==> config.mk <==
export PLATFORM = ihp-sg13g2
export DESIGN_NAME = display_arbiter
export DESIGN_NICKNAME = d
export VERILOG_FILES = /design/src/rtl/display_arbiter_pkg.sv /design/src/rtl/bin2bcd_seq.sv /design/src/rtl/display_arbiter.sv
export SDC_FILE = /design/constraint.sdc
export NUM_CORES = 1
export LEC_CHECK = 0
export BUFFER_PORTS_ARGS = -buffer_cell sg13g2_buf_2
export CAP_MARGIN = 20
export CORE_MARGIN = 24
export CORE_UTILIZATION = 35
export CTS_CLUSTER_DIAMETER = 50
export DETAILED_ROUTE_END_ITERATION = 8
export PLACE_DENSITY = 0.58
export RECOVER_POWER = 25
export SYNTH_ARGS = -nofsm -noshare
export SYNTH_HDL_FRONTEND = slang
export SYNTH_SLANG_ARGS = --single-unit
==> constraint.sdc <==
create_clock -name Clk -period 1.35 [get_ports Clk]
set_input_delay 0.27 -clock Clk [delete_from_list [all_inputs] [get_ports Clk]]
set_output_delay 0.27 -clock Clk [all_outputs]
set_load 0.03 [all_outputs]
==> src/rtl/display_arbiter_pkg.sv <==
// Shared encodings and constants for the display arbiter and its BCD converter.
package display_arbiter_pkg;

    typedef enum logic [1:0] {
        ST_IDLE    = 2'd0,
        ST_CONVERT = 2'd1,
        ST_WRITE   = 2'd2
    } state_e;

    localparam int          OVF_LIMIT     = 10000;
    localparam logic [3:0]  BLANK_NIBBLE  = 4'hF;
    localparam int          DEF_NUM_WIDTH = 13;

    // Double-dabble correction applied before every shift.
    function automatic logic [15:0] bcd_adjust(input logic [15:0] v);
        logic [15:0] r;
        r = v;
        for (int i = 0; i < 4; i++) begin
            if (r[4*i +: 4] >= 4'd5) begin
                r[4*i +: 4] = r[4*i +: 4] + 4'd3;
            end
        end
        return r;
    endfunction

endpackage

==> src/rtl/bin2bcd_seq.sv <==
// Iterative binary-to-BCD converter: load captures the number, each step does one
// add-3/shift iteration; after W steps bcd_o holds four BCD digits.
module bin2bcd_seq
    import display_arbiter_pkg::*;
#(
    parameter int W = DEF_NUM_WIDTH
) (
    input  logic         clk_i,
    input  logic         rst_i,
    input  logic         load_i,
    input  logic         step_i,
    input  logic [W-1:0] bin_i,
    output logic [15:0]  bcd_o
);

    logic [W-1:0] bin_q, bin_d;
    logic [15:0]  bcd_q, bcd_d;

    always_comb begin
        bin_d = bin_q;
        bcd_d = bcd_q;
        if (load_i) begin
            bin_d = bin_i;
            bcd_d = '0;
        end else if (step_i) begin
            {bcd_d, bin_d} = {bcd_adjust(bcd_q), bin_q} << 1;
        end
    end

    always_ff @(posedge clk_i) begin
        if (rst_i) begin
            bin_q <= '0;
            bcd_q <= '0;
        end else begin
            bin_q <= bin_d;
            bcd_q <= bcd_d;
        end
    end

    assign bcd_o = bcd_q;

endmodule

==> src/rtl/display_arbiter.sv <==
// Round-robin arbiter that converts one requester's number to BCD and writes it to
// display slot A or B; FSM is IDLE -> CONVERT (NUM_WIDTH cycles) -> WRITE -> IDLE.
module display_arbiter
    import display_arbiter_pkg::*;
#(
    parameter int NUM_WIDTH = DEF_NUM_WIDTH,
    parameter int NUM_REQ   = 4
) (
    input  logic                         Clk,
    input  logic                         Rst,
    input  logic [NUM_REQ-1:0]           Req,
    input  logic [NUM_REQ*NUM_WIDTH-1:0] NumIn,
    input  logic [NUM_REQ-1:0]           Slot,
    output logic [NUM_REQ-1:0]           Grant,
    output logic                         Busy,
    output logic [15:0]                  DigitsA,
    output logic [15:0]                  DigitsB,
    output logic                         ValidA,
    output logic                         ValidB
);

    localparam int IDX_W = (NUM_REQ > 1) ? $clog2(NUM_REQ) : 1;
    localparam int CNT_W = $clog2(NUM_WIDTH + 1);

    state_e               state_q, state_d;
    logic [IDX_W-1:0]     last_q, last_d;
    logic [NUM_REQ-1:0]   grant_q, grant_d;
    logic                 slot_q, slot_d;
    logic                 ovf_q, ovf_d;
    logic [CNT_W-1:0]     cnt_q, cnt_d;
    logic [15:0]          digits_a_q, digits_a_d;
    logic [15:0]          digits_b_q, digits_b_d;
    logic                 valid_a_q, valid_a_d;
    logic                 valid_b_q, valid_b_d;

    logic                 found;
    logic [IDX_W-1:0]     winner;
    logic [IDX_W-1:0]     cand;
    logic [NUM_WIDTH-1:0] win_num;
    logic                 win_ovf;
    logic                 conv_load;
    logic                 conv_step;
    logic [15:0]          conv_bcd;
    logic [15:0]          result;

    // Handshake: a requester holds Req high until it sees its one-cycle Grant pulse;
    // Req is only sampled in IDLE, so anything raised while Busy waits for IDLE.
    always_comb begin
        found  = 1'b0;
        winner = '0;
        cand   = '0;
        for (int k = 1; k <= NUM_REQ; k++) begin
            cand = IDX_W'((int'(last_q) + k) % NUM_REQ);
            if (!found && Req[cand]) begin
                found  = 1'b1;
                winner = cand;
            end
        end
    end

    always_comb begin
        win_num = '0;
        for (int i = 0; i < NUM_REQ; i++) begin
            if (winner == IDX_W'(i)) begin
                win_num = NumIn[i*NUM_WIDTH +: NUM_WIDTH];
            end
        end
        win_ovf = (32'(win_num) >= OVF_LIMIT);
    end

    always_comb begin
        state_d    = state_q;
        last_d     = last_q;
        grant_d    = '0;
        slot_d     = slot_q;
        ovf_d      = ovf_q;
        cnt_d      = cnt_q;
        digits_a_d = digits_a_q;
        digits_b_d = digits_b_q;
        valid_a_d  = valid_a_q;
        valid_b_d  = valid_b_q;
        conv_load  = 1'b0;
        conv_step  = 1'b0;
        result     = ovf_q ? {4{BLANK_NIBBLE}} : conv_bcd;
        case (state_q)
            ST_IDLE: begin
                if (found) begin
                    grant_d[winner] = 1'b1;
                    last_d          = winner;
                    slot_d          = Slot[winner];
                    ovf_d           = win_ovf;
                    cnt_d           = '0;
                    conv_load       = 1'b1;
                    state_d         = win_ovf ? ST_WRITE : ST_CONVERT;
                end
            end
            ST_CONVERT: begin
                conv_step = 1'b1;
                cnt_d     = cnt_q + 1'b1;
                if (cnt_q == CNT_W'(NUM_WIDTH - 1)) begin
                    state_d = ST_WRITE;
                end
            end
            ST_WRITE: begin
                if (slot_q) begin
                    digits_b_d = result;
                    valid_b_d  = 1'b1;
                end else begin
                    digits_a_d = result;
                    valid_a_d  = 1'b1;
                end
                state_d = ST_IDLE;
            end
            default: state_d = ST_IDLE;
        endcase
    end

    always_ff @(posedge Clk) begin
        if (Rst) begin
            state_q    <= ST_IDLE;
            last_q     <= IDX_W'(NUM_REQ - 1);
            grant_q    <= '0;
            slot_q     <= 1'b0;
            ovf_q      <= 1'b0;
            cnt_q      <= '0;
            digits_a_q <= {4{BLANK_NIBBLE}};
            digits_b_q <= {4{BLANK_NIBBLE}};
            valid_a_q  <= 1'b0;
            valid_b_q  <= 1'b0;
        end else begin
            state_q    <= state_d;
            last_q     <= last_d;
            grant_q    <= grant_d;
            slot_q     <= slot_d;
            ovf_q      <= ovf_d;
            cnt_q      <= cnt_d;
            digits_a_q <= digits_a_d;
            digits_b_q <= digits_b_d;
            valid_a_q  <= valid_a_d;
            valid_b_q  <= valid_b_d;
        end
    end

    bin2bcd_seq #(.W(NUM_WIDTH)) u_bin2bcd (
        .clk_i  (Clk),
        .rst_i  (Rst),
        .load_i (conv_load),
        .step_i (conv_step),
        .bin_i  (win_num),
        .bcd_o  (conv_bcd)
    );

    assign Grant   = grant_q;
    assign Busy    = (state_q != ST_IDLE);
    assign DigitsA = digits_a_q;
    assign DigitsB = digits_b_q;
    assign ValidA  = valid_a_q;
    assign ValidB  = valid_b_q;

endmodule

==> ihp-sg13g2_excerpts/config.mk <==
# Some lines of ihp-sg13g2/config.mk
# The design's config.mk overrides what is set with ?=.
export DONT_USE_CELLS += \
sg13g2_lgcp_1 \
sg13g2_sighold \
sg13g2_slgcp_1 \
sg13g2_dfrbp_2
export CORE_MARGIN ?= 17.5
export PLACE_DENSITY ?= 0.65
export MIN_ROUTING_LAYER    ?= Metal2
export MAX_ROUTING_LAYER    ?= Metal5
==> ihp-sg13g2_excerpts/tech.lef <==
# Some lines of ihp-sg13g2/lef/sg13g2_tech.lef
LAYER Metal1
  TYPE ROUTING ;
  DIRECTION HORIZONTAL ;
  PITCH 0.42 ;
  WIDTH 0.16 ;
END Metal1
LAYER Metal2
  TYPE ROUTING ;
  DIRECTION VERTICAL ;
  PITCH 0.48 ;
  WIDTH 0.20 ;
END Metal2
LAYER Metal3
  TYPE ROUTING ;
  DIRECTION HORIZONTAL ;
  PITCH 0.42 ;
  WIDTH 0.20 ;
END Metal3
LAYER Metal4
  TYPE ROUTING ;
  DIRECTION VERTICAL ;
  PITCH 0.48 ;
  WIDTH 0.20 ;
END Metal4
LAYER Metal5
  TYPE ROUTING ;
  DIRECTION HORIZONTAL ;
  PITCH 0.42 ;
  WIDTH 0.20 ;
END Metal5
# Some lines of ihp-sg13g2/lef/sg13g2_stdcell.lef
SITE CoreSite
  CLASS CORE ;
  SIZE 0.48 BY 3.78 ;
END CoreSite
==> ihp-sg13g2_excerpts/setRC.tcl <==
# Some lines of ihp-sg13g2/setRC.tcl
# kohm/um and pF/um, for estimates until the routed wires are extracted.
set_layer_rc -layer Metal2 -resistance 2.53519E-03 -capacitance 1.69121E-04
set_layer_rc -layer Metal3 -resistance 1.54329E-03 -capacitance 1.82832E-04
set_layer_rc -layer Metal4 -resistance 6.31424E-04 -capacitance 1.66454E-04
set_layer_rc -layer Metal5 -resistance 6.84051E-04 -capacitance 8.57431E-05
set_wire_rc -signal -resistance 2.07259E-03 -capacitance 1.73072E-04
set_wire_rc -clock -resistance 2.48603E-03 -capacitance 1.44812E-04
==> ihp-sg13g2_excerpts/cells.lib <==
/* Parts of the Liberty data used for synthesis and timing (excerpt, values as in the source). It
   holds, for a selection of cell families, the type with the most total area after synthesis of the
   first run. Some cells of the worst setup path after layout of the first run are included. Delay
   tables are given for some arcs of that path, cut to the rows and columns near its slews and
   loads. Where several tables fit an arc's edges, the slowest sets its delay; tables that set no
   delay on this path are left out. Everything else is left out. */
/* ihp-sg13g2/lib/sg13g2_stdcell_typ_1p20V_25C.lib */
library (sg13g2_stdcell_typ_1p20V_25C) {
  delay_model : table_lookup;
  capacitive_load_unit (1,pf);
  leakage_power_unit : "1pW";
  time_unit : "1ns";
  voltage_unit : "1V";
  input_threshold_pct_fall : 50;
  input_threshold_pct_rise : 50;
  nom_temperature : 25;
  nom_voltage : 1.2;
  output_threshold_pct_fall : 50;
  output_threshold_pct_rise : 50;
  slew_lower_threshold_pct_fall : 20;
  slew_lower_threshold_pct_rise : 20;
  slew_upper_threshold_pct_fall : 80;
  slew_upper_threshold_pct_rise : 80;
  operating_conditions (sg13g2_stdcell_typ_1p20V_25C) {
    process : 1;
    temperature : 25;
    voltage : 1.2;
  }
  lu_table_template (TIMING_DELAY_7x7ds1) {
    variable_1 : input_net_transition;
    variable_2 : total_output_net_capacitance;
  }
  cell (sg13g2_a22oi_1) {
    area : 10.8486;
    pin (Y) {
      direction : "output";
      function : "!((A1*A2)+(B1*B2))";
      timing () {
        related_pin : "B1";
        timing_sense : negative_unate;
        timing_type : combinational;
        when : "(A1 * !A2)";
        cell_rise (TIMING_DELAY_7x7ds1) {
          index_1 ("0.0186, 0.0966");
          index_2 ("0.001, 0.0234");
          values ( \
            "0.0570122, 0.189285", \
            "0.0875936, 0.225227" \
          );
        }
      }
    }
    pin (A1) {
      direction : "input";
      capacitance : 0.00310361;
    }
    pin (A2) {
      direction : "input";
      capacitance : 0.00309569;
    }
    pin (B1) {
      direction : "input";
      capacitance : 0.00303787;
    }
    pin (B2) {
      direction : "input";
      capacitance : 0.00301539;
    }
  }
  cell (sg13g2_dfrbpq_1) {
    area : 48.9888;
    cell_leakage_power : 510.516;
    pin (Q) {
      direction : "output";
      function : "IQ";
      timing () {
        related_pin : "CLK";
        timing_sense : non_unate;
        timing_type : rising_edge;
        cell_rise (TIMING_DELAY_7x7ds1) {
          index_1 ("0.0186, 0.0966");
          index_2 ("0.001, 0.0234, 0.039");
          values ( \
            "0.156312, 0.221556, 0.264872", \
            "0.193883, 0.259702, 0.303134" \
          );
        }
      }
    }
    pin (CLK) {
      direction : "input";
      capacitance : 0.00276968;
    }
    pin (D) {
      direction : "input";
      capacitance : 0.00141962;
    }
    pin (RESET_B) {
      direction : "input";
      capacitance : 0.00508666;
    }
    ff (IQ,IQN) {
      clear : "RESET_B'";
      clocked_on : "CLK";
      next_state : "D";
    }
  }
  cell (sg13g2_mux2_1) {
    area : 18.144;
    cell_leakage_power : 246.339;
    pin (X) {
      direction : "output";
      function : "(!S*A0)+(S*A1)";
    }
    pin (A0) {
      direction : "input";
      capacitance : 0.00278055;
    }
    pin (A1) {
      direction : "input";
      capacitance : 0.00288461;
    }
    pin (S) {
      direction : "input";
      capacitance : 0.00505031;
    }
  }
  cell (sg13g2_nand2_1) {
    area : 7.2576;
    pin (Y) {
      direction : "output";
      function : "!(A*B)";
      timing () {
        related_pin : "B";
        timing_sense : negative_unate;
        timing_type : combinational;
        cell_fall (TIMING_DELAY_7x7ds1) {
          index_1 ("0.0186, 0.0966");
          index_2 ("0.001, 0.0234");
          values ( \
            "0.0350609, 0.128175", \
            "0.0596944, 0.16506" \
          );
        }
      }
    }
    pin (A) {
      direction : "input";
      capacitance : 0.00288593;
    }
    pin (B) {
      direction : "input";
      capacitance : 0.00297812;
    }
  }
  cell (sg13g2_o21ai_1) {
    area : 9.072;
    pin (Y) {
      direction : "output";
      function : "!((A1+A2)*B1)";
      timing () {
        related_pin : "A1";
        timing_sense : negative_unate;
        timing_type : combinational;
        cell_rise (TIMING_DELAY_7x7ds1) {
          index_1 ("0.0186, 0.0966");
          index_2 ("0.001, 0.0234");
          values ( \
            "0.0668415, 0.223627", \
            "0.0953483, 0.256032" \
          );
        }
      }
    }
    pin (A1) {
      direction : "input";
      capacitance : 0.00337155;
    }
    pin (A2) {
      direction : "input";
      capacitance : 0.0033406;
    }
    pin (B1) {
      direction : "input";
      capacitance : 0.00320963;
    }
  }
  cell (sg13g2_or2_1) {
    area : 9.072;
    cell_leakage_power : 114.895;
    pin (X) {
      direction : "output";
      function : "(A+B)";
    }
    pin (A) {
      direction : "input";
      capacitance : 0.00246875;
    }
    pin (B) {
      direction : "input";
      capacitance : 0.00229712;
    }
  }
}
Word level (Yosys, flattened, before mapping)
Cells that the tools add are included.
W data, S select, Z words.
- $add $sub $neg: 9
- $lt $le $gt $ge: 10
- eq/ne operators: 8
- mux-type cells: 38
- bitwise gates (word level): 3
- reductions and logical operators: 19
- operator list (operator ; count):
    $mux W13 ; 6
    $ge A4 B3 Y1 const B ; 4
    $mux W4 ; 4
    $lt A2 B3 Y1 const B ; 5
    $mux W1 ; 13
    $add A4 B2 Y4 const B ; 3
    $mux W2 ; 6
    $bmux W1 S2 ; 5
    $reduce_and A2 Y1 ; 5
    $pmux W4 S2 ; 1
    $eq A2 B2 Y1 const B ; 3
    $reduce_bool A2 Y1 ; 3
    $add A2 B1 Y2 const B ; 2
    $add A2 B2 Y2 const B ; 2
    $add A4 B1 Y4 const B ; 1
    $eq A2 B1 Y1 const B ; 2
    $eq A4 B4 Y1 const B ; 1
    $logic_and A1 B1 Y1 ; 4
    $logic_not A2 Y1 ; 2
    $ne A2 B2 Y1 const B ; 2
    $pmux W2 S2 ; 1
    $add A3 B2 Y3 const B ; 1
    $logic_not A1 Y1 ; 3
    $mux W3 ; 1
    5 further kinds ; 7
- flip-flop bits (word level): 76
- input bits: 62
- output and inout port bits: 39
- logic and storage cells: 98

Longest topological paths before layout
Gate-level depths: netlist of the first run.
- word-level depth: 19
- depth in mapped cells: 8
- depth with buffers taken out: 6

Hierarchy
Synthesis of the first run repeated with hierarchy kept, for this count alone.
- cells, all modules: 437
- area, all modules: 7714.6 µm²
- by module, submodules not included (module ; instances ; cells an instance ; area each (µm²) ; seq. area each (µm²)):
    display_arbiter ; 1 ; 257 ; 4594.1 ; 2302.5
    bin2bcd_seq ; 1 ; 180 ; 3120.6 ; 1420.7

Worst setup path after synthesis of the first run
OpenSTA, ideal clock, no wires.
- path type: input port to flip-flop
- from: in Req[3]
- to: reg u_bin2bcd.bin_q[10]
- setup time: 121 ps
- arrival time: 1059 ps
- data required time: 1229 ps
- slack: 170 ps
- stages: 8
- buffers on the path: 2
- cell sequence: nor2b_1 > a21oi_1 > o21ai_1 > buf_4 > buf_16 > mux2_1 > a221oi_1 > inv_1
- word-level cells in the longest chain between the ends: 18
- elaborated cells between the ends (all ways): 34
- classes of those cells: eq/ne: 3; mux: 23; reduce/logical: 8
- RTL lines (element ; RTL line ; text):
    start: declaration ; display_arbiter.sv:11 ; input logic [NUM_REQ-1:0] Req,
    $bmux W1 S2 ; display_arbiter.sv:54 ; if (!found && Req[cand]) begin
    $mux W1 (implied by the code) ; display_arbiter.sv:54 ;
    $mux W1 ; display_arbiter.sv:54 ;
    $logic_not A1 Y1 ; display_arbiter.sv:54 ;
    $logic_and A1 B1 Y1 ; display_arbiter.sv:54 ;
    $mux W1 ; display_arbiter.sv:54 ;
    $logic_not A1 Y1 ; display_arbiter.sv:54 ;
    $logic_and A1 B1 Y1 ; display_arbiter.sv:54 ;
    $mux W1 ; display_arbiter.sv:54 ;
    $logic_not A1 Y1 ; display_arbiter.sv:54 ;
    $logic_and A1 B1 Y1 ; display_arbiter.sv:54 ;
    $mux W2 ; display_arbiter.sv:54 ;
    $logic_not A2 Y1 ; display_arbiter.sv:64 ; if (winner == IDX_W'(i)) begin
    $mux W13 (4 in a row) ; display_arbiter.sv:64 ;
    $mux W13 ; bin2bcd_seq.sv:22 ; if (load_i) begin
    end signal: assignment ; bin2bcd_seq.sv:35 ; bin_q <= bin_d;
    end: declaration ; bin2bcd_seq.sv:16 ; logic [W-1:0] bin_q, bin_d;
Several ways; a longest one is shown, not always the timed one. The select of a mux whose other input is x is not followed.
A chain may end at the register's enable or synchronous reset.

Worst setup path after layout of the first run
- from: reg last_q[1]
- to: reg slot_q
- word-level cells in the longest chain between the ends: 15
- elaborated cells between the ends (all ways): 29
- classes of those cells: add/sub: 4; mux: 18; reduce/logical: 7
- RTL lines (element ; RTL line ; text):
    start: declaration ; display_arbiter.sv:26 ; logic [IDX_W-1:0] last_q, last_d;
    start signal: assignment ; display_arbiter.sv:121 ; last_q <= IDX_W'(NUM_REQ - 1);
    start signal: assignment ; display_arbiter.sv:132 ; last_q <= last_d;
    $add A2 B1 Y2 ; display_arbiter.sv:53 ; cand = IDX_W'((int'(last_q) + k) % NUM_REQ);
    $bmux W1 S2 ; display_arbiter.sv:54 ;
    $mux W1 (implied by the code) ; display_arbiter.sv:54 ;
    $mux W1 ; display_arbiter.sv:54 ;
    $logic_not A1 Y1 ; display_arbiter.sv:54 ;
    $logic_and A1 B1 Y1 ; display_arbiter.sv:54 ;
    $mux W1 ; display_arbiter.sv:54 ;
    $logic_not A1 Y1 ; display_arbiter.sv:54 ;
    $logic_and A1 B1 Y1 ; display_arbiter.sv:54 ;
    $mux W1 ; display_arbiter.sv:54 ;
    $logic_not A1 Y1 ; display_arbiter.sv:54 ;
    $logic_and A1 B1 Y1 ; display_arbiter.sv:54 ;
    $mux W2 ; display_arbiter.sv:54 ;
    $bmux W1 S2 ; display_arbiter.sv:90 ; slot_d = Slot[winner];
    $mux W1 (implied by the code) ; display_arbiter.sv:90 ;
    end signal: assignment ; display_arbiter.sv:134 ; slot_q <= slot_d;
    end: declaration ; display_arbiter.sv:28 ; logic slot_q, slot_d;
Several ways; a longest one is shown, not always the timed one. The select of a mux whose other input is x is not followed.

The excerpt's cells in the synthesized netlist of the first run
- cells by type (library cell ; count ; area (µm²)):
    dfrbpq_1 ; 76 ; 3723.1
    mux2_1 ; 53 ; 961.6
    or2_1 ; 41 ; 372.0
    a22oi_1 ; 22 ; 238.7
    o21ai_1 ; 20 ; 181.4
    nand2_1 ; 17 ; 123.4
    types not in the excerpt (23) ; 176 ; 1636.6
    total ; 405 ; 7236.8

Worst setup path after layout of the first run, arc by arc
With extracted wires. A load is pins plus wire; the timer also models wire resistance, so a delay can differ from the table's value at that load.
- path type: flip-flop to flip-flop
- clock arrival at the launching flip-flop: 0.2895 ns
- arcs (library cell ; arc ; edges ; input wire delay (ns) ; input transition (ns) ; load capacitance (pF) ; cell delay (ns)):
    dfrbpq_1 ; CLK -> Q ; rise -> rise ; 0.0000 ; 0.0269 ; 0.0149 ; 0.2007
    nand2b_1 ; A_N -> Y ; rise -> rise ; 0.0002 ; 0.0689 ; 0.0053 ; 0.0862
    a21oi_1 ; A2 -> Y ; rise -> fall ; 0.0001 ; 0.0392 ; 0.0049 ; 0.0683
    o21ai_1 ; A1 -> Y ; fall -> rise ; 0.0000 ; 0.0525 ; 0.0100 ; 0.1429
    buf_8 ; A -> X ; rise -> rise ; 0.0001 ; 0.1306 ; 0.0468 ; 0.1225
    buf_8 ; A -> X ; rise -> rise ; 0.0014 ; 0.0398 ; 0.0513 ; 0.0855
    buf_2 ; A -> X ; rise -> rise ; 0.0010 ; 0.0381 ; 0.0173 ; 0.0904
    mux2_1 ; S -> X ; rise -> fall ; 0.0001 ; 0.0457 ; 0.0061 ; 0.1652
    a22oi_1 ; B1 -> Y ; fall -> rise ; 0.0001 ; 0.0425 ; 0.0038 ; 0.0834
    nand2_1 ; B -> Y ; rise -> fall ; 0.0000 ; 0.0744 ; 0.0024 ; 0.0591
- arrival time: 1.3968 ns
- data required time: 1.5232 ns
- slack: 0.1264 ns

==> impl_results.md, run 1 <==
* Hold Slack at 147 ps
* Pre-CTS worst setup slack at -22.5 ps
* Failing checks: max-fanout violations
* Fin worst setup slack at 126 ps
* Row count at 37
* Setup crit start kind: flop
* CP arrival at 1400 ps
* Crit path top cell by count: buf_8
* Worst slew margin at 91.8%
* GPL Wtd Cong at 0.548
* Post-synth top cells: dfrbpq_1 (76), mux2_1 (53), or2_1 (41), nor2_1 (37), inv_1 (24)
* Die area at 36800 um^2
* Seq/Total Area, Yosys at 51.4%
* Post-layout util at 47.9%
* Final net count at ~700
* Synth top area cells: dfrbpq_1 (51%), mux2_1 (13%), or2_1 (5.1%), nor2_1 (3.7%), a22oi_1 (3.3%)
* DR iter-0 viols at 150
* P_leak at roughly 0.71 uW
* Worst Path Required at roughly 1500 ps
* Dominant cell type by area after synthesis: dfrbpq_1
* Fin crit share at 90.6%
* Final wirelength at 15000 um
* Most frequent cell after synthesis: dfrbpq_1
* Tot GR Track Use at 5.74%
* Estimated wirelength of the detail-placed design at 12200 um
* Worst Tran Pin Value at 207 ps
* Bufs on Longest Clock Path at 2
* Antenna Nets Post-Route at 0
* Critical-path top delay cell: dfrbpq_1
* Pwr Density at 633 nW/um^2
* Buf+Inv Stages, Crit Path at 3
* Port buffer count at 100
* First-pass DRT Iterations at 4
* Pwr Total at 6080 uW
* Die height at 192 um
* Post-synthesis xor/xnor area fraction at 0.602%
* Crit path kind: flop to flop
* Tapcells at 0
* Metal3 WL at 6980 um
* Vias at 3333
* Global-route wire length before repair at 23700 um
* Largest net degree at the start of global routing at 17
* VDD IR max at 12.2 mV
* Synth cell types at 29
* Setup crit end kind: flop
* Initial Utilization at 36.1%
* Clock root cell: buf_8
* Metal2 Wirelength at 7750 um
* # fillers at about 1200
* Reg clk slew, reported paths at 30 ps
* IO Pins at 101
* Final Hold Viols at 0
* Worst Hold Class: input port to flop
* Vias/cell at 5.35
* Compound-cell area share of the yosys netlist at 12.2%
* Setup_tns at 0 ps
* CTS Buf Count at 17
* CP max FO at 8
* Final setup viols at 0
* Max-fanout violation count at 1
* Yosys reg bits at 76
* Combinational family with the most area after synthesis: simple AND/OR/NAND/NOR gates
* RSZ-0062 raised after global routing: no
* Cell area after synthesis at 7240 um^2
* Worst clock skew at approximately 6.7 ps
* Metal4 wire length at 277 um
* YS warnings at 1
* Syn_area_per_cell at 17.9 um^2
* Synthesized instance count at 405
* Peak Freq at ~820 MHz
* CP peak stage delay at 200 ps
* Layout cell share with drive strength beyond 1 at 18.3%
* CTS HTree Levels at 4
* Initial antenna violation count at 0
* Worst path top cell family by delay: buffers and inverters
* Top_reg_cell synth: dfrbpq_1
* CTS tree: built
* Number of clock sinks at 76
* Mux cell area share after synthesis at 13.3%
* Core area at 20100 um^2
* Status: finished, violations left
* Min Tclk post-route at about 1200 ps
* # DRC at 0
* # Max-Cap Violations at 0
* Worst skew pair latency at a little under 300 ps
* Die width at approximately 190 um
* Area growth syn-to-layout at 32.7%
* Vias in the first global route at 3557
* Slew Limit Fails at 0
* Synth top area share at 51.4%
* Cells along the critical path: nand2b_1 -> a21oi_1 -> o21ai_1 -> buf_8 -> buf_8 -> buf_2 -> mux2_1 -> a22oi_1 -> nand2_1
* Simple-Gate Fraction of Synth Area at 16.1%
* N_diodes at 0
* Congestion Overflow GR at 0
* Wirelength per Cell at 24.1 um
metrics by stage:
| step | cells | instance area (um^2) |
|---|---|---|
| 2_1_floorplan | 480 | 7780 |
| 3_3_place_gp | 601 | 8870 |
| 3_5_place_dp | 601 | 8870 |
| 4_1_cts | 622 | 9640 |
| 5_1_grt | 623 | 9610 |
| 6_report | 623 | 9610 |
worst paths after layout:
| check | slack [ps] | startpoint | cells after the start | endpoint |
|---|---|---|---|---|
| setup / recovery | 130 | last_q[1]$_SDFFE_PP1P_ | 9 | slot_q$_SDFFE_PP0P_ |
| hold / removal | 150 | Rst | 2 | ValidA$_SDFFE_PP0P_ |
| setup reg to reg | 130 | last_q[1]$_SDFFE_PP1P_ | 9 | slot_q$_SDFFE_PP0P_ |
| hold reg to reg | 300 | u_bin2bcd.bin_q[12]$_SDFFE_PP0P_ | 2 | u_bin2bcd.bcd_o[0]$_SDFFE_PP0P_ |
layer usage:
| metal | share of wire (%) | track usage [%] | up-vias |
|---|---|---|---|
| Metal5 | 0 | 0 | - |
| Metal4 | 1.8 | 0 | 0 |
| Metal3 | 47 | 9.17 | 45 |
| Metal2 | 52 | 14.4 | 1460 |
| Metal1 | - | - | 1828 |
cells by family (layout without fill, tap and decap cells):
group / after synthesis / after routing
simple gates: 134 / 134
compound gates: 83 / 83
flops: 76 / 76
buf+inv: 55 / 198
mux: 53 / 53
xor+xnor: 3 / 3
other cells: 1 / 76
power by group:
group	switching (uW)	internal (uW)
Clock	738	1780
Combinational	245	261
Sequential	37.4	3020
sequential cells by signal (all words and copies together), names as in the netlist, 2 cells and up:
name and flops:
DigitsA 16, DigitsB 16, u_bin2bcd.bcd_o 16, u_bin2bcd.bin_q 13
Grant 4, cnt_q 4, last_q 2, state_q 2
placed cells by master, fill, tap and decap left out:
| master | instances |
|---|---|
| and2_1 | 2 |
| buf_16 | 16 |
| nand4_1 | 2 |
| nor2_1 | 37 |
| a21oi_1 | 23 |
| or2_1 | 41 |
| xnor2_1 | 3 |
| nor3_1 | 14 |
| nand3_1 | 7 |
| mux2_1 | 53 |
| a21o_1 | 2 |
| nand2_1 | 17 |
| a22oi_1 | 22 |
| o21ai_1 | 20 |
| a221oi_1 | 16 |
| tiehi | 76 |
| nor4_2 | 1 |
| buf_1 | 62 |
| dfrbpq_1 | 76 |
| buf_8 | 7 |
| nor2_2 | 3 |
| nand3b_1 | 4 |
| inv_1 | 28 |
| nand2b_2 | 1 |
| nand2b_1 | 2 |
| buf_2 | 83 |
| nor2b_1 | 2 |
| nor2b_2 | 1 |
| buf_4 | 2 |
layout make-up:
type                    instances  area (um^2)  share of cell area (%)
tie cells                      76          552                    5.74
multi-input cells             273         3060                    31.8
repair buffers                153         1370                    14.3
clock buffers                  17          749                    7.80
clock inverters                 4         21.8                   0.227
inverters                      24          131                    1.36
flip-flops and latches         76         3720                    38.8
what timing repair did:
| item | in CTS | in global routing |
|---|---|---|
| resized for setup | 0 | 1 |
| hold buffers | 0 | 0 |
| setup endpoints to repair | 0 | 1 |
| setup buffers | 0 | 1 |
No activity file was read; power rests on OpenSTA's default activity.
==> run 2, diff against run 1 <==
--- a/config.mk
+++ b/config.mk
@@ -7,11 +7,12 @@
 export LEC_CHECK = 0
 export BUFFER_PORTS_ARGS = -buffer_cell sg13g2_buf_2
 export CAP_MARGIN = 20
-export CORE_MARGIN = 24
+export CELL_PAD_IN_SITES_DETAIL_PLACEMENT = 1
+export CELL_PAD_IN_SITES_GLOBAL_PLACEMENT = 2
 export CORE_UTILIZATION = 35
 export CTS_CLUSTER_DIAMETER = 50
 export DETAILED_ROUTE_END_ITERATION = 8
-export PLACE_DENSITY = 0.58
+export PLACE_DENSITY = 0.81
 export RECOVER_POWER = 25
 export SYNTH_ARGS = -nofsm -noshare
 export SYNTH_HDL_FRONTEND = slang
==> constraint.sdc (replaced) <==
create_clock -name Clk -period 1.35 [get_ports Clk]
set_input_delay 0.27 -clock Clk [delete_from_list [all_inputs] [get_ports Clk]]
set_output_delay 0.27 -clock Clk [all_outputs]
set_load 0.1 [all_outputs]
==> impl_results.md, run 2 (synthesis results as in run 1) <==
* Initial Utilization at 36.1% (unchanged)
* # hold bufs at CTS at 0 (unchanged)
* Die height at 179 um (-6.8%)
* Most frequent cells in the layout: buf_2 (90), dfrbpq_1 (76), tiehi (76), buf_1 (61), mux2_1 (53)
* CP peak stage delay at 200 ps (about the same)
* Estimated wirelength of the detail-placed design at 12200 um (+0.36%)
* Die area at 32000 um^2 (-13%)
* Bufs on Longest Clock Path at 2 (unchanged)
* Final Hold Viols at 0 (unchanged)
* Post-CTS setup buffer count at 0 (unchanged)
* Tapcells at 0 (unchanged)
* Final wirelength at 15300 um (+2.0%)
* Vias in the first global route at 3738 (+5.1%)
* Worst Tran Pin Value at 433 ps (+226 ps)
* CP arrival at 1400 ps (about the same)
* Global-route wire length before repair at 24100 um (+1.6%)
* Worst slew margin at 82.7% (-9.0 points)
* # DRC at 0 (unchanged)
* Register area at 3720 um^2 (unchanged)
* DR iter-0 viols at 148 (-1.3%)
* Critical-path top delay cell: dfrbpq_1
* Worst skew pair latency at 300 ps (about the same)
* Wirelength per Cell at 24.2 um (+0.69%)
* Crit path kind: flop to flop
* First-pass DRT Iterations at 4 (unchanged)
* Vias/cell at 5.30 (-1.0%)
* Vias at 3342 (+0.27%)
* Core area at 20100 um^2 (unchanged)
* Commonest non-fill, non-tap cell in the layout: buf_2
* Placed instance area at 8950 um^2 (+0.92%)
* Finished Cell Area at 9680 um^2 (+0.79%)
* Peak Freq at 817 MHz (about the same)
* Fin crit share at 90.7% (about the same)
* Slew Limit Fails at 0 (unchanged)
* Status: finished, violations left
* CTS tree: built
* Setup_tns at 0 ps (unchanged)
* Max-fanout violation count at 1 (unchanged)
* Number of clock sinks at 76 (unchanged)
* IO Pins at 101 (unchanged)
* Congestion Overflow GR at 0 (unchanged)
* CTS HTree Levels at 4 (unchanged)
* Setup crit start kind: flop
* N_diodes at 0 (unchanged)
* Worst Path Required at 1530 ps (about the same)
* Worst clock skew at 4.56 ps (-2.14 ps)
* Area growth syn-to-layout at 33.8%
* Port buffer count at 100 (unchanged)
* Largest net degree at the start of global routing at 17 (unchanged)
* VDD IR max at 6.15 mV (-49%)
* Clock root cell: buf_8
* Layout cell share with drive strength beyond 1 at 19.3% (+1.0 points)
* RSZ-0062 raised after global routing: no
* Final net count at 691 (+1.2%)
* Setup crit end kind: flop
* Tot GR Track Use at 6.69% (+0.94 points)
* Worst Hold Class: input port to flop
* CP max FO at 8 (unchanged)
* Final setup viols at 0 (unchanged)
* Min Tclk post-route at 1220 ps (+0.614 ps)
* # Max-Cap Violations at 0 (unchanged)
* Die width at 179 um (-6.8%)
* Antenna Nets Post-Route at 0 (unchanged)
* Post-layout util at 48.2% (+0.38 points)
* Initial antenna violation count at 0 (unchanged)
* P_leak at 0.653 uW (-8.6%)
* CTS Buf Count at 17 (unchanged)
* Pwr Density at 634 nW/um^2 (about the same)
* # fillers at 1392 (+19%)
* Reg clk slew, reported paths at 30 ps (about the same)
* Row count at 37 (unchanged)
* Failing checks: max-fanout violations
* Area of the multi-input gates at 3050 um^2 (-0.12%)
* GPL Wtd Cong at 0.569 (+3.8%)
* Post-CTS sizing at 0 (unchanged)
* Cells along the critical path: nand2b_1 -> a21oi_1 -> o21ai_1 -> buf_8 -> buf_4 -> mux2_1 -> a221oi_1 -> inv_1
run 2: changes by cell type in the layout (fill, tap and decap cells not counted), sizes merged:
cell,before,now
buf,170,178
run 2: final timing paths:
path / start / slack [ps] / endpoint / cells after the start
worst max-delay path: last_q[1]$_SDFFE_PP1P_ / 130 / u_bin2bcd.bin_q[5]$_SDFFE_PP0P_ / 8
worst min-delay path: NumIn[11] / 260 / u_bin2bcd.bin_q[11]$_SDFFE_PP0P_ / 4
worst max register to register: last_q[1]$_SDFFE_PP1P_ / 130 / u_bin2bcd.bin_q[5]$_SDFFE_PP0P_ / 8
worst min register to register: u_bin2bcd.bin_q[12]$_SDFFE_PP0P_ / 300 / u_bin2bcd.bcd_o[0]$_SDFFE_PP0P_ / 2
run 2: cell type report:
class / count / area share (%)
repair buffers: 161 / 15.0
tie cells: 76 / 5.70
clock inverters: 4 / 0.225
multi-input cells: 273 / 31.5
flip-flops and latches: 76 / 38.5
inverters: 24 / 1.35
clock buffers: 17 / 7.74
run 2: stage by stage:
step	total power, uW	hold WS, ps	worst slack (ps)	std cells
after global routing	6340	254	2.85	631
after global placement	3610	279	-11.4	610
after detailed placement	3630	294	-51.9	610
after CTS	6190	252	105	631
final	6130	260	126	631
after floorplan	3440	272	18.7	480
run 2: layer usage:
metal | routed length, um | GRT usage [%] | vias up
Metal5 | 0 | 0 | -
Metal4 | 138 | 0 | 0
Metal3 | 7090 | 10.9 | 29
Metal2 | 8070 | 16.4 | 1467
Metal1 | - | - | 1846
run 2: critical path, delay by kind of cell, from the launching register on:
family	cells	cell delay (ps)
muxes	1	160
buffers and inverters	3	290
and+or+nand+nor	1	80
DFF	1	200
AOI/OAI and AO/OA	3	370
run 2: power breakdown:
part / switching (uW) / internal, uW
Sequential: 38.2 / 3020
Combinational: 275 / 273
Clock: 748 / 1780
Total: 1060 / 5070
==> run 3, diff against run 2 <==
==> constraint.sdc (replaced) <==
create_clock -name Clk -period 1.55 [get_ports Clk]
set_input_delay 0.31 -clock Clk [delete_from_list [all_inputs] [get_ports Clk]]
set_output_delay 0.31 -clock Clk [all_outputs]
set_load 0.1 [all_outputs]
==> impl_results.md, run 3 (synthesis results as in run 1) <==
* Status: finished, violations left
* Failing checks: max-fanout violations
* Worst slew margin at 83.0% (+0.29 points)
* Bufs on Longest Clock Path at 2 (unchanged)
* Commonest non-fill, non-tap cell in the layout: buf_2
* Min-delay src: Rst
* Area growth syn-to-layout at 31.2%
* Min Tclk post-route at 1320 ps (+94.5 ps)
* CP max FO at 8 (unchanged)
* Crit path kind: flop to flop
* Number of clock sinks at 76 (unchanged)
* Vias in the first global route at 3593 (-3.9%)
* Worst Tran Pin Value at 425 ps (-7.21 ps)
* Most frequent cells in the layout: buf_2 (81), dfrbpq_1 (76), tiehi (76), buf_1 (56), mux2_1 (53)
* CP arrival at 1490 ps (+90 ps)
* Largest net degree at the start of global routing at 17 (unchanged)
* Peak Freq at 758 MHz (-7.2%)
* Slew Limit Fails at 0 (unchanged)
* Setup crit start kind: flop
* Post-CTS setup buffer count at 0 (unchanged)
* Placed instance area at 8770 um^2 (-2.0%)
* P_leak at 0.661 uW (+1.2%)
* R2R Path Start: last_q[1]$_SDFFE_PP1P_
* DR iter-0 viols at 147 (-0.68%)
* Die area at 32000 um^2 (unchanged)
* Estimated wirelength of the detail-placed design at 11600 um (-4.6%)
* # hold bufs at CTS at 0 (unchanged)
* Pre-CTS worst setup slack at 55.1 ps (+107 ps)
* Antenna Nets Post-Route at 0 (unchanged)
* Tapcells at 0 (unchanged)
* Wirelength per Cell at 24.0 um (-1.1%)
* Reg2reg end: u_bin2bcd.bin_q[7]$_SDFFE_PP0P_
* # DRC at 0 (unchanged)
* Initial antenna violation count at 0 (unchanged)
* VDD IR max at 5.75 mV (-6.5%)
* Die width at 179 um (unchanged)
* Finished Cell Area at 9500 um^2 (-1.9%)
* N_diodes at 0 (unchanged)
* GPL Wtd Cong at 0.586 (+3.1%)
* R2r setup slk at 230 ps (+110 ps)
* Die height at 179 um (unchanged)
* Max-fanout violation count at 1 (unchanged)
* Flop pwr share at 50.4% (+0.5 points)
* Hold path depth at 2 (-2)
* Hold worst-path end: last_q[1]$_SDFFE_PP1P_
* Worst skew pair latency at 290 ps (about the same)
* Core area at 20100 um^2 (unchanged)
* CTS tree: built
* Sw Share at 17.1% (-0.17 points)
* Clock root cell: buf_8
* Clock power share at 41.5% (+0.3 points)
* Pwr Total at 5290 uW (-14%)
* Fin worst setup slack at 231 ps (+105 ps)
* Tot GR Track Use at 6.35% (-0.33 points)
* Fin crit share at 85.1% (-5.6 points)
* Post-CTS sizing at 0 (unchanged)
* R2R cell count at 8 (unchanged)
* Worst Path Required at 1720 ps (+190 ps)
* Worst Hold Class: input port to flop
* Setup_tns at 0 ps (unchanged)
* Logic gate share of total power at 8.2% (-0.7 points)
* IO Pins at 101 (unchanged)
* Final wirelength at 14700 um (-3.9%)
* Congestion Overflow GR at 0 (unchanged)
* Final net count at 673 (-2.6%)
* Initial Utilization at 36.1% (unchanged)
* # Max-Cap Violations at 0 (unchanged)
* Psw at 906 uW (-15%)
* Layout cell share with drive strength beyond 1 at 17.9% (-1.4 points)
* Hold Slack at 233 ps (-26.5 ps)
* Global-route wire length before repair at 23200 um (-3.9%)
* RSZ-0062 raised after global routing: no
* Pwr Density at 557 nW/um^2 (-12%)
* Port buffer count at 100 (unchanged)
* Vias/cell at 5.35 (+0.93%)
* First-pass DRT Iterations at 4 (unchanged)
* CTS Buf Count at 17 (unchanged)
* Row count at 37 (unchanged)
* CTS HTree Levels at 4 (unchanged)
* Final Hold Viols at 0 (unchanged)
* Worst clock skew at 4.85 ps (+0.289 ps)
* Final setup viols at 0 (unchanged)
* Internal power at 4380 uW (-14%)
* Vias at 3277 (-1.9%)
* Setup crit end kind: flop
* Reg clk slew, reported paths at 30 ps (about the same)
[run 3: cell types whose count changed in the layout (fill, tap and decap cells not counted), moves of 2 or more]
cell,before,now
buf_8,3,5
buf_2,90,81
buf_4,7,2
buf_1,61,56
[run 3: worst max path at each step]
stage	start	endpoint	slack, ps	cells after the start
after detailed placement	Req[3]	u_bin2bcd.bin_q[7]$_SDFFE_PP0P_	60	9
after floorplan	state_q[1]$_SDFFE_PP0P_	u_bin2bcd.bin_q[11]$_SDFFE_PP0P_	220	7
final	last_q[1]$_SDFFE_PP1P_	u_bin2bcd.bin_q[7]$_SDFFE_PP0P_	230	8
after global placement	Req[3]	u_bin2bcd.bin_q[4]$_SDFFE_PP0P_	110	9
after global routing	last_q[1]$_SDFFE_PP1P_	u_bin2bcd.bin_q[5]$_SDFFE_PP0P_	100	8
after CTS	last_q[1]$_SDFFE_PP1P_	u_bin2bcd.bin_q[4]$_SDFFE_PP0P_	200	8
[run 3: worst max-delay path: stages (launching register included)]
cell	delay (ps)
dfrbpq_1	250
nand2b_1	100
a21oi_1	60
o21ai_1	130
buf_8	120
buf_1	140
mux2_1	190
a221oi_1	150
inv_1	50
[run 3: through the flow]
| stage | utilization, % | cells |
|---|---|---|
| floorplan | - | 480 |
| global placement | 43.7 | 592 |
| detailed placement | 43.7 | 592 |
| CTS | 47.5 | 613 |
| global route | 47.3 | 613 |
| finish | 47.3 | 613 |
[run 3: cell type report]
type	count	area (um^2)
repair buffers	143	1260
inverters	24	131
clock inverters	4	21.8
multi-input cells	273	3060
fillers	1391	10600
clock buffers	17	749
flip-flops and latches	76	3720
tie cells	76	552
[run 3: power by group through the flow]
| stage | Clock [uW] | Combinational, uW | Sequential (uW) |
|---|---|---|---|
| finish | 2190 | 433 | 2660 |
| global route | 2330 | 483 | 2670 |
| CTS | 2240 | 436 | 2660 |
| detailed placement | 0 | 434 | 2690 |
| global placement | 0 | 424 | 2680 |
| floorplan | 0 | 305 | 2690 |
[run 3: metal layers]
metal   routed length [um]  GRT usage (%)  share of wire [%]  vias to the layer above
Metal1                   -              -                  -                     1811
Metal5                   0              0                  0                        -
Metal2                7770           15.3                 53                     1446
Metal3                6860           10.6                 47                       20
Metal4                  60              0               0.41                        0
